**src/rtl/adder4_serial_ctrl_pkg.sv**
```systemverilog
// rtl/adder4_serial_ctrl_pkg.sv - shared constants for the nibble-serial adder
package adder4_serial_ctrl_pkg;

  localparam int NIB_W = 4;

  typedef enum logic [1:0] {
    ST_IDLE = 2'd0,
    ST_RUN  = 2'd1,
    ST_DONE = 2'd2
  } state_t;

endpackage

```
**src/rtl/adder4_serial_ctrl_adder4c.sv**
```systemverilog
// rtl/adder4_serial_ctrl_adder4c.sv - combinational 4-bit adder slice with carry-in
module adder4c
  import adder4_serial_ctrl_pkg::*;
(
  input  logic [NIB_W-1:0] in_data1,
  input  logic [NIB_W-1:0] in_data2,
  input  logic             cin,
  output logic [NIB_W-1:0] out_data,
  output logic             cy
);

  assign {cy, out_data} = {1'b0, in_data1} + {1'b0, in_data2} + {{NIB_W{1'b0}}, cin};

endmodule

```
**src/rtl/adder4_serial_ctrl.sv**
```systemverilog
// rtl/adder4_serial_ctrl.sv - wide add sequenced through one 4-bit slice, LS nibble first
module adder4_serial_ctrl
  import adder4_serial_ctrl_pkg::*;
#(
  parameter int NIBBLES = 4
) (
  input  logic                     clk,
  input  logic                     rst,
  input  logic                     start,
  input  logic [NIB_W*NIBBLES-1:0] in_data1,
  input  logic [NIB_W*NIBBLES-1:0] in_data2,
  input  logic                     cin,
  output logic [NIB_W*NIBBLES-1:0] out_data,
  output logic                     cy,
  output logic                     busy,
  output logic                     done
);

  localparam int W     = NIB_W * NIBBLES;
  localparam int CNT_W = (NIBBLES > 1) ? $clog2(NIBBLES) : 1;

  state_t             state;
  logic [W-1:0]       op_a;
  logic [W-1:0]       op_b;
  logic [W-1:0]       psum;
  logic [W-1:0]       psum_next;
  logic               carry;
  logic [CNT_W-1:0]   cnt;
  logic [NIB_W-1:0]   slice_sum;
  logic               slice_cy;

  adder4c u_slice (
    .in_data1 (op_a[NIB_W-1:0]),
    .in_data2 (op_b[NIB_W-1:0]),
    .cin      (carry),
    .out_data (slice_sum),
    .cy       (slice_cy)
  );

  // New nibble enters at the top; after NIBBLES steps nibble 0 has reached the bottom.
  generate
    if (NIBBLES == 1) begin : g_single
      assign psum_next = slice_sum;
    end else begin : g_multi
      assign psum_next = {slice_sum, psum[W-1:NIB_W]};
    end
  endgenerate

  always_ff @(posedge clk) begin
    if (rst) begin
      state    <= ST_IDLE;
      op_a     <= '0;
      op_b     <= '0;
      psum     <= '0;
      carry    <= 1'b0;
      cnt      <= '0;
      out_data <= '0;
      cy       <= 1'b0;
      busy     <= 1'b0;
      done     <= 1'b0;
    end else begin
      case (state)
        ST_IDLE: begin
          done <= 1'b0;
          if (start) begin
            op_a  <= in_data1;
            op_b  <= in_data2;
            carry <= cin;
            cnt   <= '0;
            busy  <= 1'b1;
            state <= ST_RUN;
          end
        end
        ST_RUN: begin
          psum  <= psum_next;
          op_a  <= op_a >> NIB_W;
          op_b  <= op_b >> NIB_W;
          carry <= slice_cy;
          cnt   <= cnt + 1'b1;
          if (cnt == CNT_W'(NIBBLES - 1)) begin
            out_data <= psum_next;
            cy       <= slice_cy;
            busy     <= 1'b0;
            done     <= 1'b1;
            state    <= ST_DONE;
          end
        end
        ST_DONE: begin
          done  <= 1'b0;
          state <= ST_IDLE;
        end
        default: begin
          busy  <= 1'b0;
          done  <= 1'b0;
          state <= ST_IDLE;
        end
      endcase
    end
  end

endmodule

```
**config.mk**
```make
export PLATFORM = asap7
export DESIGN_NAME = adder4_serial_ctrl
export DESIGN_NICKNAME = d
export VERILOG_FILES = /design/src/rtl/adder4_serial_ctrl_pkg.sv /design/src/rtl/adder4_serial_ctrl_adder4c.sv /design/src/rtl/adder4_serial_ctrl.sv
export SDC_FILE = /design/constraint.sdc
export NUM_CORES = 1
export LEC_CHECK = 0
export BUFFER_PORTS_ARGS = -buffer_cell BUFx2_ASAP7_75t_R
export CAP_MARGIN = 10
export CELL_PAD_IN_SITES_DETAIL_PLACEMENT = 0
export CELL_PAD_IN_SITES_GLOBAL_PLACEMENT = 2
export CORE_ASPECT_RATIO = 1.2
export CORE_MARGIN = 1
export CORE_UTILIZATION = 25
export CORNER = BC
export CTS_CLUSTER_SIZE = 8
export DETAILED_ROUTE_END_ITERATION = 7
export PLACE_DENSITY = 0.61
export SLEW_MARGIN = 15
export SYNTH_ARGS = -nofsm -noshare
export SYNTH_HDL_FRONTEND = slang
export SYNTH_HIERARCHICAL = 1
export SYNTH_MINIMUM_KEEP_SIZE = 0
export SYNTH_SLANG_ARGS = --single-unit
```
**constraint.sdc**
```tcl
# times in ps, capacitances in fF
create_clock -name clk -period 225 [get_ports clk]
set_input_delay 22.5 -clock clk [delete_from_list [all_inputs] [get_ports clk]]
set_output_delay 22.5 -clock clk [all_outputs]
set_load 5 [all_outputs]
```
==> metrics.yaml, run 1 <==
job:
  cap_violations: 0
route:
  drc: 0
  m3_length_um: 408
  m2Wirelength_um: 341
  top_layer_used: "M5"
  drt_first_pass_iters: 3
  wire_per_inst_um: 1.67
  dr_total_vias: 2828
  wirelength_um: 835
  drtIter0Drc: 63
  drtAntennaViolNets: 0
  routed-wl-m4_um: 54
  vias_per_cell: 5.67
power_and_ir_drop:
  peakVddDrop_uv: 4270
  power_density_mw_per_mm2: 18800
  p_leak_uw: 0.0290
clocking:
  postCtsSetupBuffers: 0
  cts_resized: 0
  ctsHoldBuffers: 40
  cts_root_buffer: "BUFx4"
  clockBufferDepth: 2
  cts_buffers: 9
  tritoncts: "built"
  clock_sinks: 68
  clk_pin_slew_ps: 16
  htree_levels: 3
  insertion_delay_ps: 46
logic_synthesis:
  synthSimpleGateAreaFrac: 0.0919
  synth_xor_area_frac: 0.0147
  ys_ff_latch: 68
  synthAdderAreaFrac: 0.0209
  seq_area_frac_synth: 0.445
  synth_cells: 301
  syn-cell-area_um2: 44.6
  synth_flop_cell: "DFFHQNx1"
  syn_area_per_cell_um2: 0.148
  yosysWarnings: 33
  synth_fp_nets: 339
  synthArstFlopShare: 0
  synth_comb_area_leader: "compound AO/OA/AOI/OAI gates"
  synth_compound_area_frac: 0.307
  yosys.cell_types.count: 31
sta:
  post-route-period-util: 0.883
  tns_ps: 0
  fin_hold_ws_ps: 5.37
  slew_violations: 0
  rsz0062_at_grt: "false"
  hold_viol: 0
  fin_skew_ps: 2.20
  setup_violations: 0
  clock.fmax_mhz: 5030
  slew_headroom: 0.671
  period_minus_slack_ps: 199
  tightest_slew_ps: 105
grt:
  grt_pass1_vias: 2849
  track_usage: 0.0469
  grt_remaining_overflow: 0
  grt_max_degree: 66
  grt_pass1_wl_mm: 1.38
setup_path:
  cp_max_fo: 2
  cp.arrival_ps: 243
  crit_required_ps: 269
  endpoint_kind: "flop"
  start_kind: "flop"
  critPathKind: "flop to flop"
worst_hold_path:
  hold_class: "input port to flop"
placed_design:
  io_buffers: 54
  place.gp.congestion: 0.531
  place_hpwl_um: 563
layout:
  final_util: 0.311
  nets: 426
  layout-drive-gt1-share: 0.448
  n_antenna_cell: 0
  syn2layout_area_growth_pct: 21.2
floorplan:
  core_um2: 174
  die_y_um: 16.6
  boundaryPins: 55
  start_util: 0.256
  dieArea_um2: 236
  die_width_um: 14.2
  num_rows: 53
status:
  status: "finished clean"
critical path: stages (launching register included):
cell and delay (ps):
DFFHQNx1 41, INVx1 13, FAx1 25, INVx3 9, FAx1 23, INVx1 11, MAJx2 21, MAJx2 20
AO21x1 16, OA21x2 17
registers in the layout (all words and copies together) (netlist names):
| register | count |
|---|---|
| op_a | 16 |
| op_b | 16 |
| out_data | 16 |
| psum | 12 |
| cnt | 2 |
| state | 2 |
| busy | 1 |
| carry | 1 |
| cy | 1 |
| done | 1 |
synth_stat cells, types with 2 or more instances:
cell | number | area [µm²]
INVx3 | 2 | 0.146
MAJx2 | 4 | 0.525
BUFx4f | 4 | 0.467
FAx1 | 2 | 0.408
NOR2x1 | 2 | 0.175
OA21x2 | 26 | 2.65
INVx1 | 51 | 2.23
BUFx2 | 9 | 0.656
AO32x1 | 9 | 1.05
BUFx3 | 3 | 0.262
OR2x2 | 2 | 0.175
BUFx12f | 3 | 0.787
AOI221x1 | 23 | 4.69
XNOR2x2 | 2 | 0.321
BUFx6f | 5 | 0.729
DFFHQNx1 | 68 | 19.8
AND2x2 | 3 | 0.262
NAND2x1 | 36 | 3.15
OAI22x1 | 17 | 2.48
OA211x2 | 16 | 1.87
AO21x1 | 4 | 0.350
layout make-up:
class	instances	area (µm²)
well taps	106	3.09
flip-flops and latches	68	19.8
multi-input cells	155	19.4
fillers	855	120
inverters	54	2.46
repair buffers	100	7.55
clock buffers	16	1.72
cell families (layout without fill, tap and decap cells):
| logic type | count (synthesis) | count (layout) |
|---|---|---|
| AOI/OAI and AO/OA | 99 | 99 |
| buffers and inverters | 78 | 170 |
| DFF | 68 | 68 |
| and+or+nand+nor | 46 | 46 |
| adders and majority gates | 6 | 6 |
| xor gates and xnor gates | 4 | 4 |
routing by layer:
| layer | GRT usage | vias to the layer above |
|---|---|---|
| M1 | - | 1204 |
| M2 | 0.0984 | 1500 |
| M3 | 0.0912 | 94 |
| M4 | 0.0232 | 30 |
| M5 | 0.0175 | 0 |
| M6 | 0 | 0 |
| M7 | 0 | - |
path summary, 6_finish.rpt:
kind                               start     endpoint  slack (ps)  cells past startpoint
worst min-delay path                 cin        carry           5                      3
worst min register to register  psum[10]  out_data[6]          35                      1
worst max register to register   op_b[0]        carry          26                      9
worst max-delay path             op_b[0]        carry          26                      9
placed cells by master (no fill, tap or decap), types with 2 or more instances in the layout:
cell / n
BUFx2: 97
DFFHQNx1: 68
INVx1: 51
NAND2x1: 36
OA21x2: 26
AOI221x1: 23
OAI22x1: 17
OA211x2: 16
AO32x1: 9
BUFx4: 9
AO21x1: 4
MAJx2: 4
AND2x2: 3
BUFx4f: 3
BUFx6f: 3
BUFx3: 3
INVx3: 2
NOR2x1: 2
OR2x2: 2
XNOR2x2: 2
FAx1: 2
metrics by stage:
stage,area [µm²],std cells,total power (µW),setup WS (ps)
after floorplan,44.6,301,665,32.2
after global placement,49.4,443,685,27.5
after detailed placement,49.4,443,685,26.5
after CTS,54.0,499,1020,26.8
after global routing,54.0,499,1050,18.0
final,54.0,499,1010,26.3
where the power goes:
group / internal, µW / leakage (µW) / total, µW / switching (µW)
clock: 174 / 0.00130 / 332 / 158
combinational: 85.0 / 0.0167 / 174 / 88.6
sequential: 488 / 0.0110 / 509 / 20.7
No activity file was read; power rests on OpenSTA's default activity.
==> run 2, diff against run 1 <==
- ABC_AREA: unset -> 1
- CORE_MARGIN: 1 -> unset
==> run 2 against run 1 <==
Compared with the run above: critical path type unchanged; largest cell class is now multi-input combinational cells; clock skew rose by 0.75 ps; synthesized cell count up 55%; critical endpoint unchanged; critical path depth grew 1; routed wire length grew 32%; maximum frequency grew 1.9%; count of clock-buffer cells in the layout is 3 lower; die area up 28%; non-clock buffer count decreased by 2; sequential share of layout area shrank 8.1 points.
==> metrics.yaml, run 2 <==
grt:
  track_usage: 0.0472  # was 0.0469
  grt_util_m2: 0.101  # was 0.0984
  grt_max_degree: 39  # was 66
  grtUsagem4: 0.0132  # was 0.0232
  grt_remaining_overflow: 0  # unchanged
  m3_usage: 0.0927  # was 0.0912
  grt_pass1_vias: 3843  # was 2849
  busiest_layer: "M2"  # unchanged
  grt_pass1_wl_mm: 1.81  # was 1.38 mm
sta:
  fin_hold_ws_ps: 1.56  # was 5.37 ps
  slew_headroom: 0.666  # was 0.671
  setup_violations: 0  # unchanged
  tightest_slew_ps: 107  # was 105 ps
  slew_violations: 0  # unchanged
  rsz0062_at_grt: "false"  # unchanged
  post-route-period-util: 0.866  # was 0.883
  hold_viol: 0  # unchanged
  fin_skew_ps: 2.95  # was 2.20 ps
  period_minus_slack_ps: 195  # was 199 ps
  clock.fmax_mhz: 5130  # was 5030 MHz
  tns_ps: 0  # unchanged
logic_synthesis:
  synth_top_area_frac: 0.336  # was 0.445
  syn-cell-area_um2: 59.0  # was 44.6 µm²
  syn_area_per_cell_um2: 0.127  # was 0.148 µm²
  yosys.area.top_type: "DFFHQNx1"  # unchanged
  synth_area_leaders: "DFFHQNx1, NOR3x1, AOI21x1, INVx1, OAI21x1"  # was DFFHQNx1, AOI221x1, NAND2x1, OA21x2, OAI22x1
  yosysWarnings: 33  # unchanged
  synth_fp_nets: 504  # was 339
  yosys.cell_types.count: 29  # was 31
  seq_area_frac_synth: 0.336  # was 0.445
  synthArstFlopShare: 0  # unchanged
  synth_top_cells_by_count: "INVx1, DFFHQNx1, AOI21x1"  # was DFFHQNx1, INVx1, NAND2x1
  synth_flop_cell: "DFFHQNx1"  # unchanged
  yosysMostFrequentCell: "INVx1"  # was DFFHQNx1
  ys_ff_latch: 68  # unchanged
  synth_cells: 466  # was 301
setup_path:
  crit_start: "op_b[0]"  # unchanged
  r2r_end: "carry"  # unchanged
  critPathKind: "flop to flop"  # unchanged
  critPathCapture: "carry"  # unchanged
  reg2regPathDepth: 10  # was 9
  crit_required_ps: 266  # was 269 ps
  r2r_start: "op_b[0]"  # unchanged
  start_kind: "flop"  # unchanged
  rrSetupSlack_ps: 30  # was 26 ps
  cp.arrival_ps: 236  # was 243 ps
  cp_max_fo: 2  # unchanged
  endpoint_kind: "flop"  # unchanged
route:
  drtAntennaViolNets: 0  # unchanged
  dr_total_vias: 3708  # was 2828
  drc: 0  # unchanged
  vias_per_cell: 5.51  # was 5.67
  wirelength_mm: 1.11  # was 835 µm
  drt_first_pass_iters: 3  # unchanged
  drtIter0Drc: 24  # was 63
  wire_per_inst_um: 1.64  # was 1.67 µm
layout:
  n_antenna_cell: 0  # unchanged
  layout-drive-gt1-share: 0.259  # was 0.448
  layout_commonest_cell: "INVx1"  # was BUFx2
  final_cell_mix: "INVx1, BUFx2, DFFHQNx1"  # was BUFx2, DFFHQNx1, INVx1
  syn2layout_area_growth_pct: 17.6  # was 21.2%
  final_util: 0.296  # was 0.311
  nets: 582  # was 426
  largest_registers: "op_a (16), op_b (16), out_data (16)"  # unchanged
power_and_ir_drop:
  power_density_mw_per_mm2: 16100  # was 18800 mW/mm²
  p_leak_uw: 0.0371  # was 0.0290 µW
  peakVddDrop_uv: 3270  # was 4270 µV
  internal_power_uw: 763  # was 747 µW
  p_comb_frac: 0.230  # was 0.171
  p_clk_frac: 0.310  # was 0.327
  p_sw_uw: 353  # was 267 µW
  p_sw_frac: 0.316  # was 0.264
  seq_power_share: 0.461  # was 0.502
floorplan:
  die_y_um: 18.8  # was 16.6 µm
  die_width_um: 16.0  # was 14.2 µm
  core_um2: 234  # was 174 µm²
  num_rows: 62  # was 53
  dieArea_um2: 302  # was 236 µm²
  start_util: 0.252  # was 0.256
  boundaryPins: 55  # unchanged
worst_hold_path:
  hold_class: "input port to flop"  # unchanged
  hold_depth: 5  # was 3
clocking:
  htree_levels: 3  # unchanged
  cts_buffers: 9  # unchanged
  clk_pin_slew_ps: 17  # was 16 ps
  clockBufferDepth: 2  # unchanged
  postCtsSetupBuffers: 0  # unchanged
  tritoncts: "built"  # unchanged
  clock_sinks: 68  # unchanged
  cts_root_buffer: "BUFx4"  # unchanged
  insertion_delay_ps: 47  # was 46 ps
placed_design:
  place_hpwl_um: 781  # was 563 µm
  place.gp.congestion: 0.507  # was 0.531
  io_buffers: 54  # unchanged
status:
  status: "finished clean"  # unchanged
job:
  cap_violations: 0  # unchanged
run 2: how the worst min path moves through the flow:
stage / startpoint / to / slack (ps)
6_report: in_data1[5] / op_a[5] / 2
3_3_place_gp: psum[9] / psum[5] / 38
2_1_floorplan: in_data1[12] / op_a[12] / 27
4_1_cts: in_data1[5] / op_a[5] / 0.2
5_1_grt: in_data2[8] / op_b[8] / 0.01
3_5_place_dp: psum[9] / psum[5] / 38
run 2: area by class of cell:
cell class | count | area [µm²]
Fill cell | 1124 | 165
Inverter | 107 | 4.80
Tap cell | 124 | 3.62
Sequential cell | 68 | 19.8
Clock inverter | 3 | 0.219
Clock buffer | 13 | 1.53
Multi-Input combinational cell | 260 | 31.8
Timing Repair Buffer | 98 | 7.64
run 2: cells by family after synthesis:
kind of cell / Yosys count / synth area share
DFF: 68 / 0.336
adders and majority gates: 2 / 0.00691
buffers and inverters: 138 / 0.126
and+or+nand+nor: 141 / 0.303
AOI/OAI and AO/OA: 113 / 0.217
xor gates and xnor gates: 4 / 0.0114
run 2: what timing repair did:
| item | in CTS | in global routing |
|---|---|---|
| endpoints found under the hold margin | 22 | 4 |
| hold buffers | 26 | 4 |
| resized for setup | 0 | 0 |
run 2: through the flow:
step                power [µW]  std cells  setup WS, ps  area (µm²)
detailed placement         779        627          24.4        65.5
global placement           778        627          24.6        65.5
CTS                       1130        669          29.0        69.1
floorplan                  744        466          31.6        59.0
finish                    1120        673          30.1        69.4
global route              1150        673          21.1        69.4
run 2: power by group through the flow:
| stage | clock (µW) | sequential [µW] | combinational (µW) |
|---|---|---|---|
| 2_1_floorplan | 0 | 526 | 217 |
| 6_report | 346 | 514 | 256 |
| 3_3_place_gp | 0 | 530 | 248 |
| 5_1_grt | 367 | 516 | 272 |
| 3_5_place_dp | 0 | 530 | 249 |
| 4_1_cts | 354 | 515 | 259 |
run 2: layer usage:
metal | up-vias | wire (µm)
M3 | 83 | 533
M6 | 0 | 0
M4 | 50 | 42
M5 | 0 | 53
M1 | 1591 | -
M2 | 1984 | 476
M7 | - | 0
run 2: critical path, stage by stage (launching register included):
cell	delay (ps)
DFFHQNx1	35
INVx1	16
FAx1	31
INVx4	13
FAx1	14
INVx1	15
NAND2x1	10
AOI22x1	15
AND3x1	20
NOR2x1	10
NOR2x1	7
